===== src/rtl/add_pkg.sv =====
// Shared constants and saturation helpers for the pipelined adder family.
package add_pkg;

  localparam int ADD_MODE_WRAP  = 0;
  localparam int ADD_MODE_USAT  = 1;
  localparam int ADD_MODE_SSAT  = 2;

  localparam int ADD_STAGES_MIN = 1;
  localparam int ADD_STAGES_MAX = 4;

  // Helpers return a wide vector; callers truncate to their own width.
  localparam int ADD_MAX_W      = 128;

  function automatic logic [ADD_MAX_W-1:0] add_umax(input int w);
    logic [ADD_MAX_W-1:0] r;
    for (int i = 0; i < ADD_MAX_W; i++) r[i] = (i < w);
    return r;
  endfunction

  function automatic logic [ADD_MAX_W-1:0] add_smax(input int w);
    logic [ADD_MAX_W-1:0] r;
    for (int i = 0; i < ADD_MAX_W; i++) r[i] = (i < w - 1);
    return r;
  endfunction

  function automatic logic [ADD_MAX_W-1:0] add_smin(input int w);
    logic [ADD_MAX_W-1:0] r;
    for (int i = 0; i < ADD_MAX_W; i++) r[i] = (i == w - 1);
    return r;
  endfunction

endpackage


===== src/rtl/add_slice.sv =====
// One carry-chain slice: W-bit add with carry in and carry out.
module add_slice #(
  parameter int W = 4
) (
  input  logic [W-1:0] i_a,
  input  logic [W-1:0] i_b,
  input  logic         i_cin,
  output logic [W-1:0] o_sum,
  output logic         o_cout
);

  assign {o_cout, o_sum} = {1'b0, i_a} + {1'b0, i_b} + {{W{1'b0}}, i_cin};

endmodule


===== src/rtl/add_pipe.sv =====
// Pipelined adder: DATAWIDTH carry chain split over STAGES registered slices, valid/ready on both sides.
// Define ADD_PIPE_OVF_EN to add the ovf output that travels with each result.
module add_pipe
  import add_pkg::*;
#(
  parameter int DATAWIDTH = 8,
  parameter int STAGES    = 2,
  parameter int MODE      = 0
) (
  input  logic                 Clk,
  input  logic                 Rst_n,
  input  logic [DATAWIDTH-1:0] a,
  input  logic [DATAWIDTH-1:0] b,
  input  logic                 in_valid,
  output logic                 in_ready,
  output logic [DATAWIDTH-1:0] sum,
  output logic                 cout,
  output logic                 out_valid,
  input  logic                 out_ready
`ifdef ADD_PIPE_OVF_EN
  ,
  output logic                 ovf
`endif
);

  localparam int W = DATAWIDTH / STAGES;
  localparam int L = STAGES - 1;

  localparam logic [DATAWIDTH-1:0] UMAX = DATAWIDTH'(add_umax(DATAWIDTH));
  localparam logic [DATAWIDTH-1:0] SMAX = DATAWIDTH'(add_smax(DATAWIDTH));
  localparam logic [DATAWIDTH-1:0] SMIN = DATAWIDTH'(add_smin(DATAWIDTH));

  if (STAGES < ADD_STAGES_MIN || STAGES > ADD_STAGES_MAX) begin : g_bad_stages
    $error("add_pipe: STAGES out of range");
  end
  if (DATAWIDTH % STAGES != 0) begin : g_bad_width
    $error("add_pipe: DATAWIDTH must be a multiple of STAGES");
  end
  if (DATAWIDTH > ADD_MAX_W) begin : g_too_wide
    $error("add_pipe: DATAWIDTH exceeds helper width");
  end

  logic [STAGES-1:0]                r_v;
  logic [STAGES-1:0]                r_c;
  logic [STAGES-1:0][DATAWIDTH-1:0] r_a;
  logic [STAGES-1:0][DATAWIDTH-1:0] r_b;
  logic [STAGES-1:0][DATAWIDTH-1:0] r_s;

  logic [STAGES-1:0]                w_ld;
  logic [STAGES-1:0]                w_in_v;
  logic [STAGES-1:0]                w_src_c;
  logic [STAGES-1:0]                w_slice_co;
  logic [STAGES-1:0][DATAWIDTH-1:0] w_src_a;
  logic [STAGES-1:0][DATAWIDTH-1:0] w_src_b;
  logic [STAGES-1:0][DATAWIDTH-1:0] w_src_s;
  logic [STAGES-1:0][DATAWIDTH-1:0] w_s_nxt;
  logic [STAGES-1:0][W-1:0]         w_slice_sum;
  logic [DATAWIDTH-1:0]             w_raw;
  logic [DATAWIDTH-1:0]             w_sat;
  logic                             w_ovf_s;
  logic                             w_ovf_sel;

  // A stage can load unless it and every stage after it are full with the output stalled.
  always_comb begin
    logic w_full;
    w_ld = '0;
    for (int k = 0; k < STAGES; k++) begin
      w_full = 1'b1;
      for (int j = k; j < STAGES; j++) w_full = w_full & r_v[j];
      w_ld[k] = out_ready || !w_full;
    end
  end

  assign in_ready = Rst_n && w_ld[0];

  always_comb begin
    w_src_a[0] = a;
    w_src_b[0] = b;
    w_src_s[0] = '0;
    w_src_c[0] = 1'b0;
    w_in_v[0]  = in_valid && in_ready;
    for (int k = 1; k < STAGES; k++) begin
      w_src_a[k] = r_a[k-1];
      w_src_b[k] = r_b[k-1];
      w_src_s[k] = r_s[k-1];
      w_src_c[k] = r_c[k-1];
      w_in_v[k]  = r_v[k-1];
    end
  end

  for (genvar k = 0; k < STAGES; k++) begin : g_slice
    add_slice #(.W(W)) u_slice (
      .i_a    (w_src_a[k][k*W +: W]),
      .i_b    (w_src_b[k][k*W +: W]),
      .i_cin  (w_src_c[k]),
      .o_sum  (w_slice_sum[k]),
      .o_cout (w_slice_co[k])
    );
  end

  always_comb begin
    for (int k = 0; k < STAGES; k++) begin
      w_s_nxt[k]           = w_src_s[k];
      w_s_nxt[k][k*W +: W] = w_slice_sum[k];
    end
    w_raw     = w_s_nxt[L];
    w_ovf_s   = (w_src_a[L][DATAWIDTH-1] == w_src_b[L][DATAWIDTH-1]) &&
                (w_raw[DATAWIDTH-1] != w_src_a[L][DATAWIDTH-1]);
    w_sat     = w_raw;
    w_ovf_sel = w_slice_co[L];
    case (MODE)
      ADD_MODE_USAT: begin
        if (w_slice_co[L]) w_sat = UMAX;
      end
      ADD_MODE_SSAT: begin
        w_ovf_sel = w_ovf_s;
        if (w_ovf_s) w_sat = w_src_a[L][DATAWIDTH-1] ? SMIN : SMAX;
      end
      default: ;
    endcase
  end

  always_ff @(posedge Clk or negedge Rst_n) begin
    if (!Rst_n) begin
      r_v <= '0;
      r_c <= '0;
      r_a <= '0;
      r_b <= '0;
      r_s <= '0;
    end else begin
      for (int k = 0; k < STAGES; k++) begin
        if (w_ld[k]) begin
          r_v[k] <= w_in_v[k];
          if (w_in_v[k]) begin
            r_a[k] <= w_src_a[k];
            r_b[k] <= w_src_b[k];
            r_c[k] <= w_slice_co[k];
            r_s[k] <= (k == L) ? w_sat : w_s_nxt[k];
          end
        end
      end
    end
  end

  assign sum       = r_s[L];
  assign cout      = r_c[L];
  assign out_valid = r_v[L];

`ifdef ADD_PIPE_OVF_EN
  logic r_ovf;

  always_ff @(posedge Clk or negedge Rst_n) begin
    if (!Rst_n) begin
      r_ovf <= 1'b0;
    end else if (w_ld[L] && w_in_v[L]) begin
      r_ovf <= w_ovf_sel;
    end
  end

  assign ovf = r_ovf;
`endif

  // Already-consumed operand bits and the last stage's operand copy are never read.
  logic w_unused;
  assign w_unused = ^{r_a, r_b, w_src_a, w_src_b, w_ovf_s, w_ovf_sel};

endmodule


===== config.mk =====
export PLATFORM = ihp-sg13g2
export DESIGN_NAME = add_pipe
export DESIGN_NICKNAME = d
export VERILOG_FILES = /design/src/rtl/add_pkg.sv /design/src/rtl/add_slice.sv /design/src/rtl/add_pipe.sv
export SDC_FILE = /design/constraint.sdc
export NUM_CORES = 1
export LEC_CHECK = 0
export ABC_AREA = 1
export BUFFER_PORTS_ARGS = -buffer_cell sg13g2_buf_2
export CORE_UTILIZATION = 41
export DETAILED_ROUTE_END_ITERATION = 7
export HOLD_SLACK_MARGIN = 0.12
export PLACE_DENSITY_LB_ADDON = 0.08
export SLEW_MARGIN = 20
export SYNTH_ARGS = -nofsm -noshare
export SYNTH_HDL_FRONTEND = slang
export SYNTH_SLANG_ARGS = --single-unit

===== constraint.sdc =====
create_clock -name Clk -period 1.1 [get_ports Clk]
set_input_delay 0.22 -clock Clk [delete_from_list [all_inputs] [get_ports Clk]]
set_output_delay 0.22 -clock Clk [all_outputs]
set_load 0.05 [all_outputs]

===== ihp-sg13g2_excerpts/config.mk =====
# From ihp-sg13g2/config.mk (excerpt)
# The design's config.mk overrides what is set with ?=.
export DONT_USE_CELLS += \
sg13g2_lgcp_1 \
sg13g2_sighold \
sg13g2_slgcp_1 \
sg13g2_dfrbp_2
export IO_PLACER_V ?= Metal2
export IO_PLACER_H ?= Metal3
export CORE_MARGIN ?= 17.5
export PLACE_DENSITY ?= 0.65
export MIN_ROUTING_LAYER    ?= Metal2
export MAX_ROUTING_LAYER    ?= Metal5

===== ihp-sg13g2_excerpts/tech.lef =====
# From ihp-sg13g2/lef/sg13g2_tech.lef (excerpt)
LAYER Metal1
  TYPE ROUTING ;
  DIRECTION HORIZONTAL ;
  PITCH 0.42 ;
  WIDTH 0.16 ;
END Metal1
LAYER Metal2
  TYPE ROUTING ;
  DIRECTION VERTICAL ;
  PITCH 0.48 ;
  WIDTH 0.20 ;
END Metal2
LAYER Metal3
  TYPE ROUTING ;
  DIRECTION HORIZONTAL ;
  PITCH 0.42 ;
  WIDTH 0.20 ;
END Metal3
LAYER Metal4
  TYPE ROUTING ;
  DIRECTION VERTICAL ;
  PITCH 0.48 ;
  WIDTH 0.20 ;
END Metal4
LAYER Metal5
  TYPE ROUTING ;
  DIRECTION HORIZONTAL ;
  PITCH 0.42 ;
  WIDTH 0.20 ;
END Metal5
# From ihp-sg13g2/lef/sg13g2_stdcell.lef (excerpt)
SITE CoreSite
  CLASS CORE ;
  SIZE 0.48 BY 3.78 ;
END CoreSite

===== ihp-sg13g2_excerpts/setRC.tcl =====
# From ihp-sg13g2/setRC.tcl (excerpt)
# Resistance in kohm and capacitance in pF, per um of wire. Final timing uses extracted values instead.
set_layer_rc -layer Metal2 -resistance 2.53519E-03 -capacitance 1.69121E-04
set_layer_rc -layer Metal3 -resistance 1.54329E-03 -capacitance 1.82832E-04
set_layer_rc -layer Metal4 -resistance 6.31424E-04 -capacitance 1.66454E-04
set_layer_rc -layer Metal5 -resistance 6.84051E-04 -capacitance 8.57431E-05
set_wire_rc -signal -resistance 2.07259E-03 -capacitance 1.73072E-04
set_wire_rc -clock -resistance 2.48603E-03 -capacitance 1.44812E-04

===== ihp-sg13g2_excerpts/cells.lib =====
/* Parts of the Liberty data used for synthesis and timing (excerpt, values as in the source).
   Cells: for some kinds of gate, the type with the most instances after synthesis of run 1. It also
   covers part of the worst setup path after layout of run 1. Delay tables are given for some arcs
   of that path, cut to the rows and columns near its slews and loads. Other cells, attributes and
   tables are omitted. */
/* ihp-sg13g2/lib/sg13g2_stdcell_typ_1p20V_25C.lib */
library (sg13g2_stdcell_typ_1p20V_25C) {
  delay_model : table_lookup;
  capacitive_load_unit (1,pf);
  leakage_power_unit : "1pW";
  time_unit : "1ns";
  voltage_unit : "1V";
  nom_temperature : 25;
  nom_voltage : 1.2;
  operating_conditions (sg13g2_stdcell_typ_1p20V_25C) {
    process : 1;
    temperature : 25;
    voltage : 1.2;
  }
  lu_table_template (TIMING_DELAY_7x7ds1) {
    variable_1 : input_net_transition;
    variable_2 : total_output_net_capacitance;
  }
  cell (sg13g2_a21oi_1) {
    area : 9.072;
    cell_leakage_power : 114.477;
    pin (Y) {
      direction : "output";
      function : "!((A1*A2)+B1)";
    }
    pin (A1) {
      direction : "input";
      capacitance : 0.00301392;
    }
    pin (A2) {
      direction : "input";
      capacitance : 0.00304949;
    }
    pin (B1) {
      direction : "input";
      capacitance : 0.00287829;
    }
  }
  cell (sg13g2_buf_1) {
    area : 7.2576;
    cell_leakage_power : 110.317;
    pin (X) {
      direction : "output";
      function : "A";
    }
    pin (A) {
      direction : "input";
      capacitance : 0.00226339;
    }
  }
  cell (sg13g2_buf_2) {
    area : 9.072;
    pin (X) {
      direction : "output";
      function : "A";
      timing () {
        related_pin : "A";
        timing_sense : positive_unate;
        timing_type : combinational;
        cell_fall (TIMING_DELAY_7x7ds1) {
          index_1 ("0.0186, 0.0966");
          index_2 ("0.0468, 0.078");
          values ( \
            "0.122568, 0.157706", \
            "0.160149, 0.195372" \
          );
        }
      }
    }
    pin (A) {
      direction : "input";
      capacitance : 0.00261926;
    }
  }
  cell (sg13g2_dfrbpq_1) {
    area : 48.9888;
    cell_leakage_power : 510.516;
    pin (Q) {
      direction : "output";
      function : "IQ";
    }
    pin (CLK) {
      direction : "input";
      capacitance : 0.00276968;
    }
    pin (D) {
      direction : "input";
      capacitance : 0.00141962;
    }
    pin (RESET_B) {
      direction : "input";
      capacitance : 0.00508666;
    }
    ff (IQ,IQN) {
      clear : "RESET_B'";
      clocked_on : "CLK";
      next_state : "D";
    }
  }
  cell (sg13g2_dfrbpq_2) {
    area : 50.8032;
    pin (Q) {
      direction : "output";
      function : "IQ";
      timing () {
        related_pin : "CLK";
        timing_sense : non_unate;
        timing_type : rising_edge;
        cell_rise (TIMING_DELAY_7x7ds1) {
          index_1 ("0.0186, 0.0966, 0.174");
          index_2 ("0.001, 0.0468");
          values ( \
            "0.167479, 0.239245", \
            "0.205028, 0.276785", \
            "0.230715, 0.302456" \
          );
        }
      }
    }
    pin (CLK) {
      direction : "input";
      capacitance : 0.00277906;
    }
    pin (D) {
      direction : "input";
      capacitance : 0.00142328;
    }
    pin (RESET_B) {
      direction : "input";
      capacitance : 0.00513072;
    }
    ff (IQ,IQN) {
      clear : "RESET_B'";
      clocked_on : "CLK";
      next_state : "D";
    }
  }
  cell (sg13g2_inv_1) {
    area : 5.4432;
    cell_leakage_power : 63.0032;
    pin (Y) {
      direction : "output";
      function : "!(A)";
    }
    pin (A) {
      direction : "input";
      capacitance : 0.00286745;
    }
  }
  cell (sg13g2_nand2_1) {
    area : 7.2576;
    cell_leakage_power : 81.2456;
    pin (Y) {
      direction : "output";
      function : "!(A*B)";
    }
    pin (A) {
      direction : "input";
      capacitance : 0.00288593;
    }
    pin (B) {
      direction : "input";
      capacitance : 0.00297812;
    }
  }
  cell (sg13g2_nand2b_2) {
    area : 14.5152;
    pin (Y) {
      direction : "output";
      function : "!(!A_N*B)";
      timing () {
        related_pin : "B";
        timing_sense : negative_unate;
        timing_type : combinational;
        cell_fall (TIMING_DELAY_7x7ds1) {
          index_1 ("0.0186, 0.0966, 0.174");
          index_2 ("0.001, 0.0468, 0.078");
          values ( \
            "0.0274965, 0.129096, 0.195818", \
            "0.0485484, 0.170376, 0.237851", \
            "0.0602434, 0.206255, 0.277839" \
          );
        }
      }
    }
    pin (A_N) {
      direction : "input";
      capacitance : 0.00219968;
    }
    pin (B) {
      direction : "input";
      capacitance : 0.00561566;
    }
  }
  cell (sg13g2_nor2_2) {
    area : 10.8864;
    pin (Y) {
      direction : "output";
      function : "!(A+B)";
      timing () {
        related_pin : "B";
        timing_sense : negative_unate;
        timing_type : combinational;
        cell_rise (TIMING_DELAY_7x7ds1) {
          index_1 ("0.0186, 0.0966");
          index_2 ("0.001, 0.0234, 0.039");
          values ( \
            "0.0310609, 0.0993172, 0.144975", \
            "0.0515849, 0.133242, 0.179925" \
          );
        }
      }
    }
    pin (A) {
      direction : "input";
      capacitance : 0.00580332;
    }
    pin (B) {
      direction : "input";
      capacitance : 0.00560432;
    }
  }
  cell (sg13g2_nor2b_2) {
    area : 12.7008;
    pin (Y) {
      direction : "output";
      function : "!(A+!B_N)";
      timing () {
        related_pin : "A";
        timing_sense : negative_unate;
        timing_type : combinational;
        cell_fall (TIMING_DELAY_7x7ds1) {
          index_1 ("0.0186, 0.0966, 0.174");
          index_2 ("0.001, 0.0468, 0.078");
          values ( \
            "0.0200522, 0.0762119, 0.112291", \
            "0.0392955, 0.122412, 0.161426", \
            "0.0494213, 0.157155, 0.202748" \
          );
        }
      }
    }
    pin (A) {
      direction : "input";
      capacitance : 0.00567165;
    }
    pin (B_N) {
      direction : "input";
      capacitance : 0.00268047;
    }
  }
}

* The excerpt's cells in the synthesized netlist of run 1
** Instances and area
- nand2_1 :: count 26, area 188.7 µm²
- dfrbpq_1 :: count 24, area 1175.7 µm²
- a21oi_1 :: count 9, area 81.6 µm²
- buf_1 :: count 8, area 58.1 µm²
- inv_1 :: count 8, area 43.5 µm²
- nand2b_2 :: count 1, area 14.5 µm²
- nor2b_2 :: count 1, area 12.7 µm²
- nor2_2 :: count 1, area 10.9 µm²
- types not in the excerpt (13) :: count 43, area 542.5 µm²
- all cells :: count 121, area 2128.3 µm²

* Cell delays on the worst setup path of the routed design of run 1
Extracted parasitics: loads include the wires, and delays are computed at the effective capacitance, not at the whole load.
** Start of the path
- Path kind :: reg2out
- Launch clock arrival :: 0.1892 ns
** Arcs
- dfrbpq_2 :: timing arc CLK->Q, edge in and out rise->rise, wire delay to the input 0.0000 ns, input slew 0.0426 ns, fanout 2, output load 0.0096 pF, arc delay 0.1926 ns
- nand2b_2 :: timing arc B->Y, edge in and out rise->fall, wire delay to the input 0.0001 ns, input slew 0.0341 ns, fanout 3, output load 0.0184 pF, arc delay 0.0718 ns
- nor2_2 :: timing arc B->Y, edge in and out fall->rise, wire delay to the input 0.0002 ns, input slew 0.0671 ns, fanout 2, output load 0.0109 pF, arc delay 0.0776 ns
- nor2b_2 :: timing arc A->Y, edge in and out rise->fall, wire delay to the input 0.0002 ns, input slew 0.0676 ns, fanout 2, output load 0.0112 pF, arc delay 0.0484 ns
- buf_2 :: timing arc A->X, edge in and out fall->fall, wire delay to the input 0.0001 ns, input slew 0.0345 ns, fanout 1, output load 0.0523 pF, arc delay 0.1360 ns
** End of the path
- Data arrival time :: 0.7168 ns
- Data required time :: 0.8800 ns
- Slack :: 0.1632 ns

==> results.tsv, run 1 <==
stage	metric	value	unit
status	status	finished clean	
synthesis	synth.avg_cell_area	17.59	um2
sta	setup_viol	0	
setup_path	critPathSlowestCell	dfrbpq_2	
synthesis	syn_nets	141	
die	initial_utilization	43.74	%
min_path	holdCritPathClass	in2reg	
synthesis	yosys-top-cells-area	dfrbpq_1 (55%), nand2_1 (8.9%), mux2_1 (4.3%), xor2_1 (4.1%), a21oi_1 (3.8%)	
cells_and_area	antenna_cells	0	
synthesis	yosys_register_bits	24	
setup_path	crit_path_end_kind	primary output	
clocking	clk_latency	0.19	ns
synthesis	yosysWarnings	1	
synthesis	yosysTopAreaCellShare	55.24	%
sta	slew_headroom	91.48	%
clocking	cts_resized	0	
setup_path	crit_fanout	3	
clocking	cts_made_buffers	5	
synthesis	synth_cell_types	21	
cells_and_area	fillers	282	
route	avgViaCountPerCell	5.089	
sta	tightest_slew	0.2136	ns
setup_path	crit_type	reg2out	
power_and_ir_drop	leakage	0.1638	uW
sta	max_freq	1067	MHz
grt	first_global_vias	838	
route	routed_wl	3257	um
place	hpwl	2598	um
sta	finalCritPeriodShare	85.16	%
sta	final.min_clock_period	0.9368	ns
die	io_pins	31	
synthesis	synthCells	121	
route	drt_iter0_drc	22	
sta	fin_skew	0.003453	ns
grt	grt_usage	4.272	%
clocking	cts_tree	built	
sta	tns	0	ns
grt	antenna_found_initial	0	
die	rows	18	
die	die-area	11460	um2
setup_path	required	0.88	ns
power_and_ir_drop	vdd_ir_drop_max	13.49	mV
route	drtPass1Iterations	4	
sta	drv_fanout	0	
die	die_x	107.1	um
route	ant_nets	0	
synthesis	yosys.area_share.simple	17.22	%
die	die_h	107.1	um
synthesis	synth-compound-area-share	6.477	%
synthesis	synthMuxAreaShare	8.014	%
setup_path	critPathMaxStageDelay	0.19	ns
synthesis	synth_area_leader_cell	dfrbpq_1	
cells_and_area	layout-drive-gt1-share	31.21	%
grt	grt_max_degree	9	
setup_path	crit_arrival	0.72	ns
place	port_buffers	30	
setup_path	start_kind	register	
sta	drv_slew	0	
route	drc	0	
sta	finalHoldViolCount	0	
synthesis	synth_xor_area_share	6.820	%
die	tap_cells	0	
clocking	cts_sinks	24	
clocking	cts.path.max_buffers	2	
clocking	hold_buffers	0	
clocking	clock-root-buffer	buf_4	
grt	grt-ovfl-total	0	
cells_and_area	area_growth	16.71	%
clocking	post-cts-setup-buffer-count	0	
route	route.vias.total	799	
die	core_area	4866	um2
sta	rsz0062_at_grt	no	
clocking	cts_max_level	2	
synthesis	netlist_area	2128	um2
setup_path	path_delay_family	simple AND/OR/NAND/NOR gates	
setup_path	path_buf_inv	1	
sta	timing.hold.ws	0.2091	ns
grt	grt_pass1_wl	5061	um
place	place.gp.congestion	0.4757	
synthesis	ys_seq_area_share	55.24	%
power_and_ir_drop	powerDensity	1030	nW/um2
cells_and_area	nNetsFinal	176	
flow_run	maxCapViolations	0	
setup_path	cp_cell_sequence	nand2b_2 -> nor2_2 -> nor2b_2 -> buf_2	
route	wl_per_cell	20.75	um
synthesis	synth_comb_area_leader	simple AND/OR/NAND/NOR gates	
clocking	clk_pin_slew_worst_paths	0.04	ns
## cell usage after synthesis, drive strengths merged
library cell   n
a21oi          9
a22oi          1
buf            9
dfrbpq        24
inv            9
mux2           9
nand2         29
nand2b         5
nand3          2
nor2           7
nor2b          1
o21ai          5
or2            1
xnor2          4
xor2           6
## logic make-up (layout without fill, tap and decap cells)
family          count (synthesis)  in the layout
simple gates                   45             45
mux                             9              9
compound gates                 15             15
flops                          24             24
xor+xnor                       10             10
buf+inv                        18             54
## metrics by stage
step | cells | power (uW) | util [%] | setup slack, ns | instance area, um2
final | 157 | 2559 | 51.04 | 0.1632 | 2484
after global routing | 157 | 2675 | 51.04 | 0.03600 | 2484
after CTS | 157 | 2583 | 51.04 | 0.1458 | 2484
after detailed placement | 149 | 2200 | 49.11 | 0.06296 | 2390
after global placement | 149 | 2193 | 49.11 | 0.06788 | 2390
after floorplan | 121 | 2040 | - | 0.01351 | 2130
## cells in the final DEF, fill, tap and decap left out, types with 2 or more instances in the layout
cell,instances
nand2b_1,4
inv_1,8
mux2_2,4
a21oi_1,9
nand2_2,3
dfrbpq_1,23
buf_2,31
buf_1,8
mux2_1,5
buf_4,5
nand3_1,2
nor2_1,6
o21ai_1,5
nand2_1,26
xor2_1,6
xnor2_1,4
## power by group
part	total (uW)	internal, uW	switching, uW
logic	657	246	411
clock network	385	198	187
registers	1520	1440	72.8
total	2560	1890	671
## layout make-up
class	count	area, um2	share of cell area [%]
clock buffer	8	94.35	3.798
inverter	9	50.80	2.045
multi-input combinational	79	820.1	33.02
sequential	24	1178	47.41
timing repair buffer	37	341.1	13.73
## worst reg2reg max path, stage by stage (launching register included)
cell and delay (ns):
dfrbpq_1 0.20, nor2_1 0.06, o21ai_1 0.14, nand2_1 0.09, nand2_2 0.05, nand2_1 0.06
nand2_1 0.04, nand2_1 0.06, nand2_1 0.04, nand2_1 0.04, nand2_1 0.03
## state kept, by name, indices dropped and copies added (netlist names)
| name | count |
|---|---|
| r_s | 4 |
| r_a | 4 |
| r_c | 2 |
| r_v | 2 |
| r_b | 4 |
| sum | 8 |
## routing by layer
layer / wire length (um) / global-route usage (%) / up-vias
Metal5: 0 / 0 / -
Metal4: 2 / 0 / 0
Metal3: 1367 / 6.615 / 2
Metal2: 1887 / 11.01 / 327
Metal1: - / - / 470
## path summary, 6_finish.rpt
path | cells after the start | to | from | slack [ns]
max in group asynchronous | 3 | sum[1] | Rst_n | 0.42
min in group asynchronous | 2 | r_a[5] | Rst_n | 0.40
worst max-delay path | 4 | in_ready | r_v[1] | 0.16
worst min-delay path | 3 | r_c[0] | a[3] | 0.21
worst min register to register | 2 | sum[0] | sum[0] | 0.29
worst max register to register | 10 | r_c[1] | r_a[4] | 0.16
Note: power is estimated with default switching activity, not from simulation.
==> inputs of run 2 (changes only) <==
--- a/config.mk
+++ b/config.mk
@@ -7,7 +7,9 @@
 export LEC_CHECK = 0
 export ABC_AREA = 1
 export BUFFER_PORTS_ARGS = -buffer_cell sg13g2_buf_2
-export CORE_UTILIZATION = 41
+export CELL_PAD_IN_SITES_DETAIL_PLACEMENT = 1
+export CELL_PAD_IN_SITES_GLOBAL_PLACEMENT = 2
+export CORE_UTILIZATION = 35
 export DETAILED_ROUTE_END_ITERATION = 7
 export HOLD_SLACK_MARGIN = 0.12
 export PLACE_DENSITY_LB_ADDON = 0.08
==> results.tsv, run 2 (synthesis results as in run 1) <==
stage	metric	value	unit	change
status	status	finished clean		
cells_and_area	layout-drive-gt1-share	31.01	%	-0.20 points
power_and_ir_drop	vdd_ir_drop_max	3.892	mV	-71%
place	hpwl	2818	um	+8.5%
sta	slew_headroom	90.89	%	-0.59 points
sta	max_freq	1061	MHz	-0.65%
grt	grt_pass1_wl	5688	um	+12%
cells_and_area	largest_reg_flops	8		unchanged
min_path	worstHoldPathCells	3		unchanged
grt	grt-ovfl-total	0		unchanged
route	route.vias.total	815		+2.0%
clocking	cts_tree	built		
die	tap_cells	0		unchanged
power_and_ir_drop	p_sw_share	26.30	%	+0.087 points
setup_path	crit_path_end_kind	register		
power_and_ir_drop	comb_power_share	25.8	%	about the same
min_path	holdCritPathClass	in2reg		
clocking	clk_pin_slew_worst_paths	0.05	ns	about the same
die	io_pins	31		unchanged
grt	first_global_vias	937		+12%
min_path	min_from	a[3]		
route	avgViaCountPerCell	5.158		+1.4%
clocking	clk_latency	0.19	ns	about the same
die	die_h	113.0	um	+5.5%
place	place.gp.congestion	0.4745		-0.25%
grt	grt_usage	4.203	%	-0.069 points
grt	grt_max_degree	9		unchanged
sta	fin_skew	0.002617	ns	-0.0008354 ns
clocking	cts_made_buffers	5		unchanged
setup_path	crit_arrival	1.02	ns	+0.30 ns
cells_and_area	antenna_cells	0		unchanged
route	drtPass1Iterations	4		unchanged
setup_path	crit_type	reg2reg		
flow_run	maxCapViolations	0		unchanged
route	routed_wl	3476	um	+6.7%
setup_path	crit_fanout	3		unchanged
clocking	clock-root-buffer	buf_4		
sta	drv_slew	0		unchanged
clocking	cts_max_level	2		unchanged
power_and_ir_drop	seqPwrFrac	59.0	%	-0.3 points
die	initial_utilization	36.43	%	-7.3 points
setup_path	r2r_setup_slack	0.16	ns	about the same
sta	finalHoldViolCount	0		unchanged
die	die_x	113.0	um	+5.5%
setup_path	rr_worst_depth	10		unchanged
setup_path	required	1.18	ns	+0.30 ns
power_and_ir_drop	leakage	0.2058	uW	+26%
power_and_ir_drop	powerDensity	1035	nW/um2	+0.46%
cells_and_area	nNetsFinal	177		+0.57%
clocking	cts_sinks	24		unchanged
sta	setup_viol	0		unchanged
power_and_ir_drop	clockPowerShare	15.1	%	about the same
clocking	cts_resized	0		unchanged
sta	drv_fanout	0		unchanged
cells_and_area	area_growth	16.37	%	
die	die-area	12760	um2	+11%
grt	antenna_found_initial	0		unchanged
route	wl_per_cell	22.00	um	+6.0%
sta	rsz0062_at_grt	no		
sta	final.min_clock_period	0.9429	ns	+0.006086 ns
die	rows	20		+2
route	drc	0		unchanged
place	port_buffers	30		unchanged
cells_and_area	final_common_cell	buf_2		
die	core_area	5842	um2	+20%
min_path	hold_end	r_c[0]		
setup_path	rr_startpoint	r_a[4]		
setup_path	worst_r2r_endpoint	r_c[1]		
sta	finalCritPeriodShare	85.72	%	+0.55 points
route	ant_nets	0		unchanged
sta	tightest_slew	0.2283	ns	+0.01474 ns
cells_and_area	fin_util	42.39	%	-8.7 points
clocking	cts.path.max_buffers	2		unchanged
cells_and_area	layout_common_cells	buf_2 (32), nand2_1 (26), dfrbpq_1 (23)		
sta	tns	0	ns	unchanged
setup_path	start_kind	register		
clocking	hold_buffers	0		unchanged
power_and_ir_drop	p_switching	674.2	uW	+0.50%
power_and_ir_drop	intPower	1889	uW	about the same
route	drt_iter0_drc	31		+41%
## run 2: cell types whose count changed in the layout (fill, tap and decap cells not counted), sizes merged
cell,previous run,this run
buf,45,46
## run 2: layout make-up
type                            instances  area [um2]
Multi-Input combinational cell         79       820.1
Clock buffer                            8       94.35
Sequential cell                        24        1178
Inverter                                9       50.80
Fill cell                             427        3366
Timing Repair Buffer                   38       333.9
## run 2: how the worst max path moves through the flow
stage | depth (start not counted) | startpoint | endpoint | slack, ns
5_1_grt | 10 | r_a[4] | r_c[1] | 0.007
6_report | 10 | r_a[4] | r_c[1] | 0.16
2_1_floorplan | 6 | out_ready | r_a[5] | 0.01
4_1_cts | 10 | r_a[4] | r_c[1] | 0.12
3_3_place_gp | 9 | a[1] | r_s[3] | 0.08
3_5_place_dp | 9 | a[1] | r_s[3] | 0.06
## run 2: per-layer routing
metal / track usage, % / wire, um / vias up
Metal1: - / - / 472
Metal2: 11.28 / 2053 / 340
Metal3: 6.158 / 1420 / 3
Metal4: 0 / 2 / 0
Metal5: 0 / 0 / -
## run 2: what timing repair did
action | in CTS | in global routing
endpoints found under the hold margin | 0 | 0
setup buffers | 0 | 1
endpoints found under the setup margin | 0 | 1
## run 2: critical path, cell delays in order, from the launching register on
cell      delay, ns
dfrbpq_1       0.20
nor2_1         0.06
o21ai_1        0.13
nand2_1        0.10
nand2_2        0.05
nand2_1        0.06
nand2_1        0.04
nand2_1        0.06
nand2_1        0.04
nand2_1        0.05
nand2_1        0.03
## run 2: power groups by stage
stage | Sequential, uW | Clock, uW | Combinational (uW)
finish | 1510 | 388 | 662
global route | 1540 | 440 | 727
CTS | 1520 | 404 | 671
detailed placement | 1530 | 0 | 669
global placement | 1530 | 0 | 665
floorplan | 1540 | 0 | 498
## run 2: metrics by stage
step	hold WS [ns]	cells	setup slack, ns	area, um2	total power (uW)
2_1_floorplan	0.2658	121	0.01351	2130	2040
3_3_place_gp	0.2805	149	0.08410	2375	2192
3_5_place_dp	0.2828	149	0.05820	2375	2201
4_1_cts	0.1988	157	0.1240	2469	2593
5_1_grt	0.2044	158	0.006782	2477	2702
6_report	0.2072	158	0.1571	2477	2563
==> inputs of run 3 (changes only) <==
--- a/config.mk
+++ b/config.mk
@@ -9,7 +9,7 @@
 export BUFFER_PORTS_ARGS = -buffer_cell sg13g2_buf_2
 export CELL_PAD_IN_SITES_DETAIL_PLACEMENT = 1
 export CELL_PAD_IN_SITES_GLOBAL_PLACEMENT = 2
-export CORE_UTILIZATION = 35
+export CORE_UTILIZATION = 37
 export DETAILED_ROUTE_END_ITERATION = 7
 export HOLD_SLACK_MARGIN = 0.12
 export PLACE_DENSITY_LB_ADDON = 0.08
==> constraint.sdc (replaced) <==
create_clock -name Clk -period 1.2 [get_ports Clk]
set_input_delay 0.24 -clock Clk [delete_from_list [all_inputs] [get_ports Clk]]
set_output_delay 0.24 -clock Clk [all_outputs]
set_load 0.05 [all_outputs]
==> results.tsv, run 3 (synthesis results as in run 1) <==
stage	metric	value	unit	change
cells_and_area	finalInstanceArea	2437	um2	-1.6%
setup_path	critPathMaxStageDelay	0.19	ns	about the same
die	initial_utilization	39.32	%	+2.9 points
setup_path	path_delay_family	flip-flops		
clocking	clk_latency	0.19	ns	about the same
setup_path	critPathSlowestCell	dfrbpq_1		
route	wl_metal2	1919	um	-6.5%
route	avgViaCountPerCell	5.379		+4.3%
route	wl_metal3	1469	um	+3.5%
die	die_x	110.8	um	-1.9%
grt	grt_max_degree	9		unchanged
die	tap_cells	0		unchanged
setup_path	crit_fanout	3		unchanged
cells_and_area	final_common_cell	buf_2		
setup_path	cp_cell_sequence	nand2b_2 -> nor2_2 -> nor2b_2 -> buf_2		
cells_and_area	fillers	382		-11%
min_path	holdCritPathClass	in2reg		
place	port_buffers	30		unchanged
place	hpwl	2748	um	-2.5%
setup_path	crit_arrival	0.71	ns	-0.31 ns
sta	max_freq	1051	MHz	
grt	antenna_found_initial	0		unchanged
cells_and_area	antenna_cells	0		unchanged
power_and_ir_drop	powerDensity	947.6	nW/um2	-8.4%
sta	timing.hold.ws	0.2334	ns	+0.02620 ns
setup_path	path_buf_inv	1		+1
clocking	cts_sinks	24		unchanged
die	core_area	5412	um2	-7.4%
cells_and_area	fin_util	45.02	%	+2.6 points
cells_and_area	layout-drive-gt1-share	30.72	%	-0.29 points
sta	drv_slew	0		unchanged
route	route.vias.total	823		+0.98%
clocking	clock-root-buffer	buf_4		
clocking	cts_made_buffers	5		unchanged
sta	drv_fanout	0		unchanged
sta	slew_headroom	90.67	%	-0.23 points
place	place_ws	0.1171	ns	+0.05886 ns
clocking	cts_max_level	2		unchanged
sta	final.min_clock_period	0.9511	ns	
route	wl_per_cell	22.15	um	+0.68%
route	drtPass1Iterations	2		-2
clocking	post-cts-setup-buffer-count	0		unchanged
die	rows	19		-5.0%
sta	fin_skew	0.002283	ns	-0.0003340 ns
route	drc	0		unchanged
route	ant_nets	0		unchanged
power_and_ir_drop	leakage	0.1853	uW	-9.9%
route	routed_wl	3389	um	-2.5%
sta	setup_viol	0		unchanged
grt	first_global_vias	920		-1.8%
grt	grt-ovfl-total	0		unchanged
grt	grt_usage	4.251	%	+0.048 points
cells_and_area	largest_reg_flops	8		unchanged
die	die_h	110.8	um	-1.9%
power_and_ir_drop	vdd_ir_drop_max	5.036	mV	+29%
die	io_pins	31		unchanged
setup_path	crit_type	reg2out		
status	status	finished clean		
die	die-area	12290	um2	-3.8%
clocking	cts_tree	built		
sta	layout_setup_ws	0.2489	ns	+0.09177 ns
clocking	hold_buffers	0		unchanged
place	placed_cell_area	2364	um2	-0.46%
clocking	clk_pin_slew_worst_paths	0.04	ns	about the same
clocking	cts_resized	0		unchanged
place	place.gp.congestion	0.4744		about the same
sta	rsz0062_at_grt	no		
flow_run	maxCapViolations	0		unchanged
sta	tns	0	ns	unchanged
cells_and_area	area_growth	14.49	%	
clocking	cts.path.max_buffers	2		unchanged
route	wl_metal4	0	um	-100%
sta	tightest_slew	0.2340	ns	+0.005682 ns
cells_and_area	nNetsFinal	175		-1.1%
route	drt_iter0_drc	26		-16%
setup_path	crit_path_end_kind	primary output		
grt	grt_pass1_wl	5580	um	-1.9%
cells_and_area	layout_common_cells	buf_2 (31), nand2_1 (26), dfrbpq_1 (24)		
setup_path	required	0.96	ns	-0.22 ns
setup_path	start_kind	register		
sta	finalCritPeriodShare	79.26	%	
sta	finalHoldViolCount	0		unchanged
setup_path	r2r_setup_slack	0.26	ns	+0.10 ns
run 3: worst paths after layout:
path,end,start,cells past startpoint
setup / recovery,in_ready,r_v[1],4
hold / removal,r_c[0],a[3],3
setup reg to reg,r_c[1],r_a[4],10
hold reg to reg,r_s[0],r_s[0],2
max in group asynchronous,r_b[6],Rst_n,2
min in group asynchronous,sum[0],Rst_n,1
run 3: routing by layer:
layer / global-route usage [%] / part of all wire (%) / vias up
Metal5: 0 / 0 / -
Metal4: 0 / 0 / 0
Metal3: 6.866 / 43 / 0
Metal2: 10.60 / 57 / 355
Metal1: - / - / 468
run 3: final cells by class:
type | instances | area [um2] | share of cell area, %
multi-input cells | 79 | 820.1 | 33.66
repair buffers | 36 | 317.5 | 13.03
flip-flops and latches | 24 | 1176 | 48.25
inverters | 9 | 50.80 | 2.085
clock buffers | 5 | 72.58 | 2.978
run 3: worst reg2reg max path, stage by stage (launching register included):
cell	delay [ns]
dfrbpq_1	0.21
nor2_1	0.06
o21ai_1	0.14
nand2_1	0.09
nand2_2	0.05
nand2_1	0.06
nand2_1	0.04
nand2_1	0.06
nand2_1	0.04
nand2_1	0.05
nand2_1	0.03
run 3: per-stage QoR:
stage	total power, uW	cells
after floorplan	1868	121
after global placement	2002	148
after detailed placement	2016	148
after CTS	2339	153
after global routing	2432	153
final	2309	153
run 3: power by group:
group	internal, uW	switching, uW
registers	1320	67.9
logic	221	379
clock network	154	164
total	1700	611
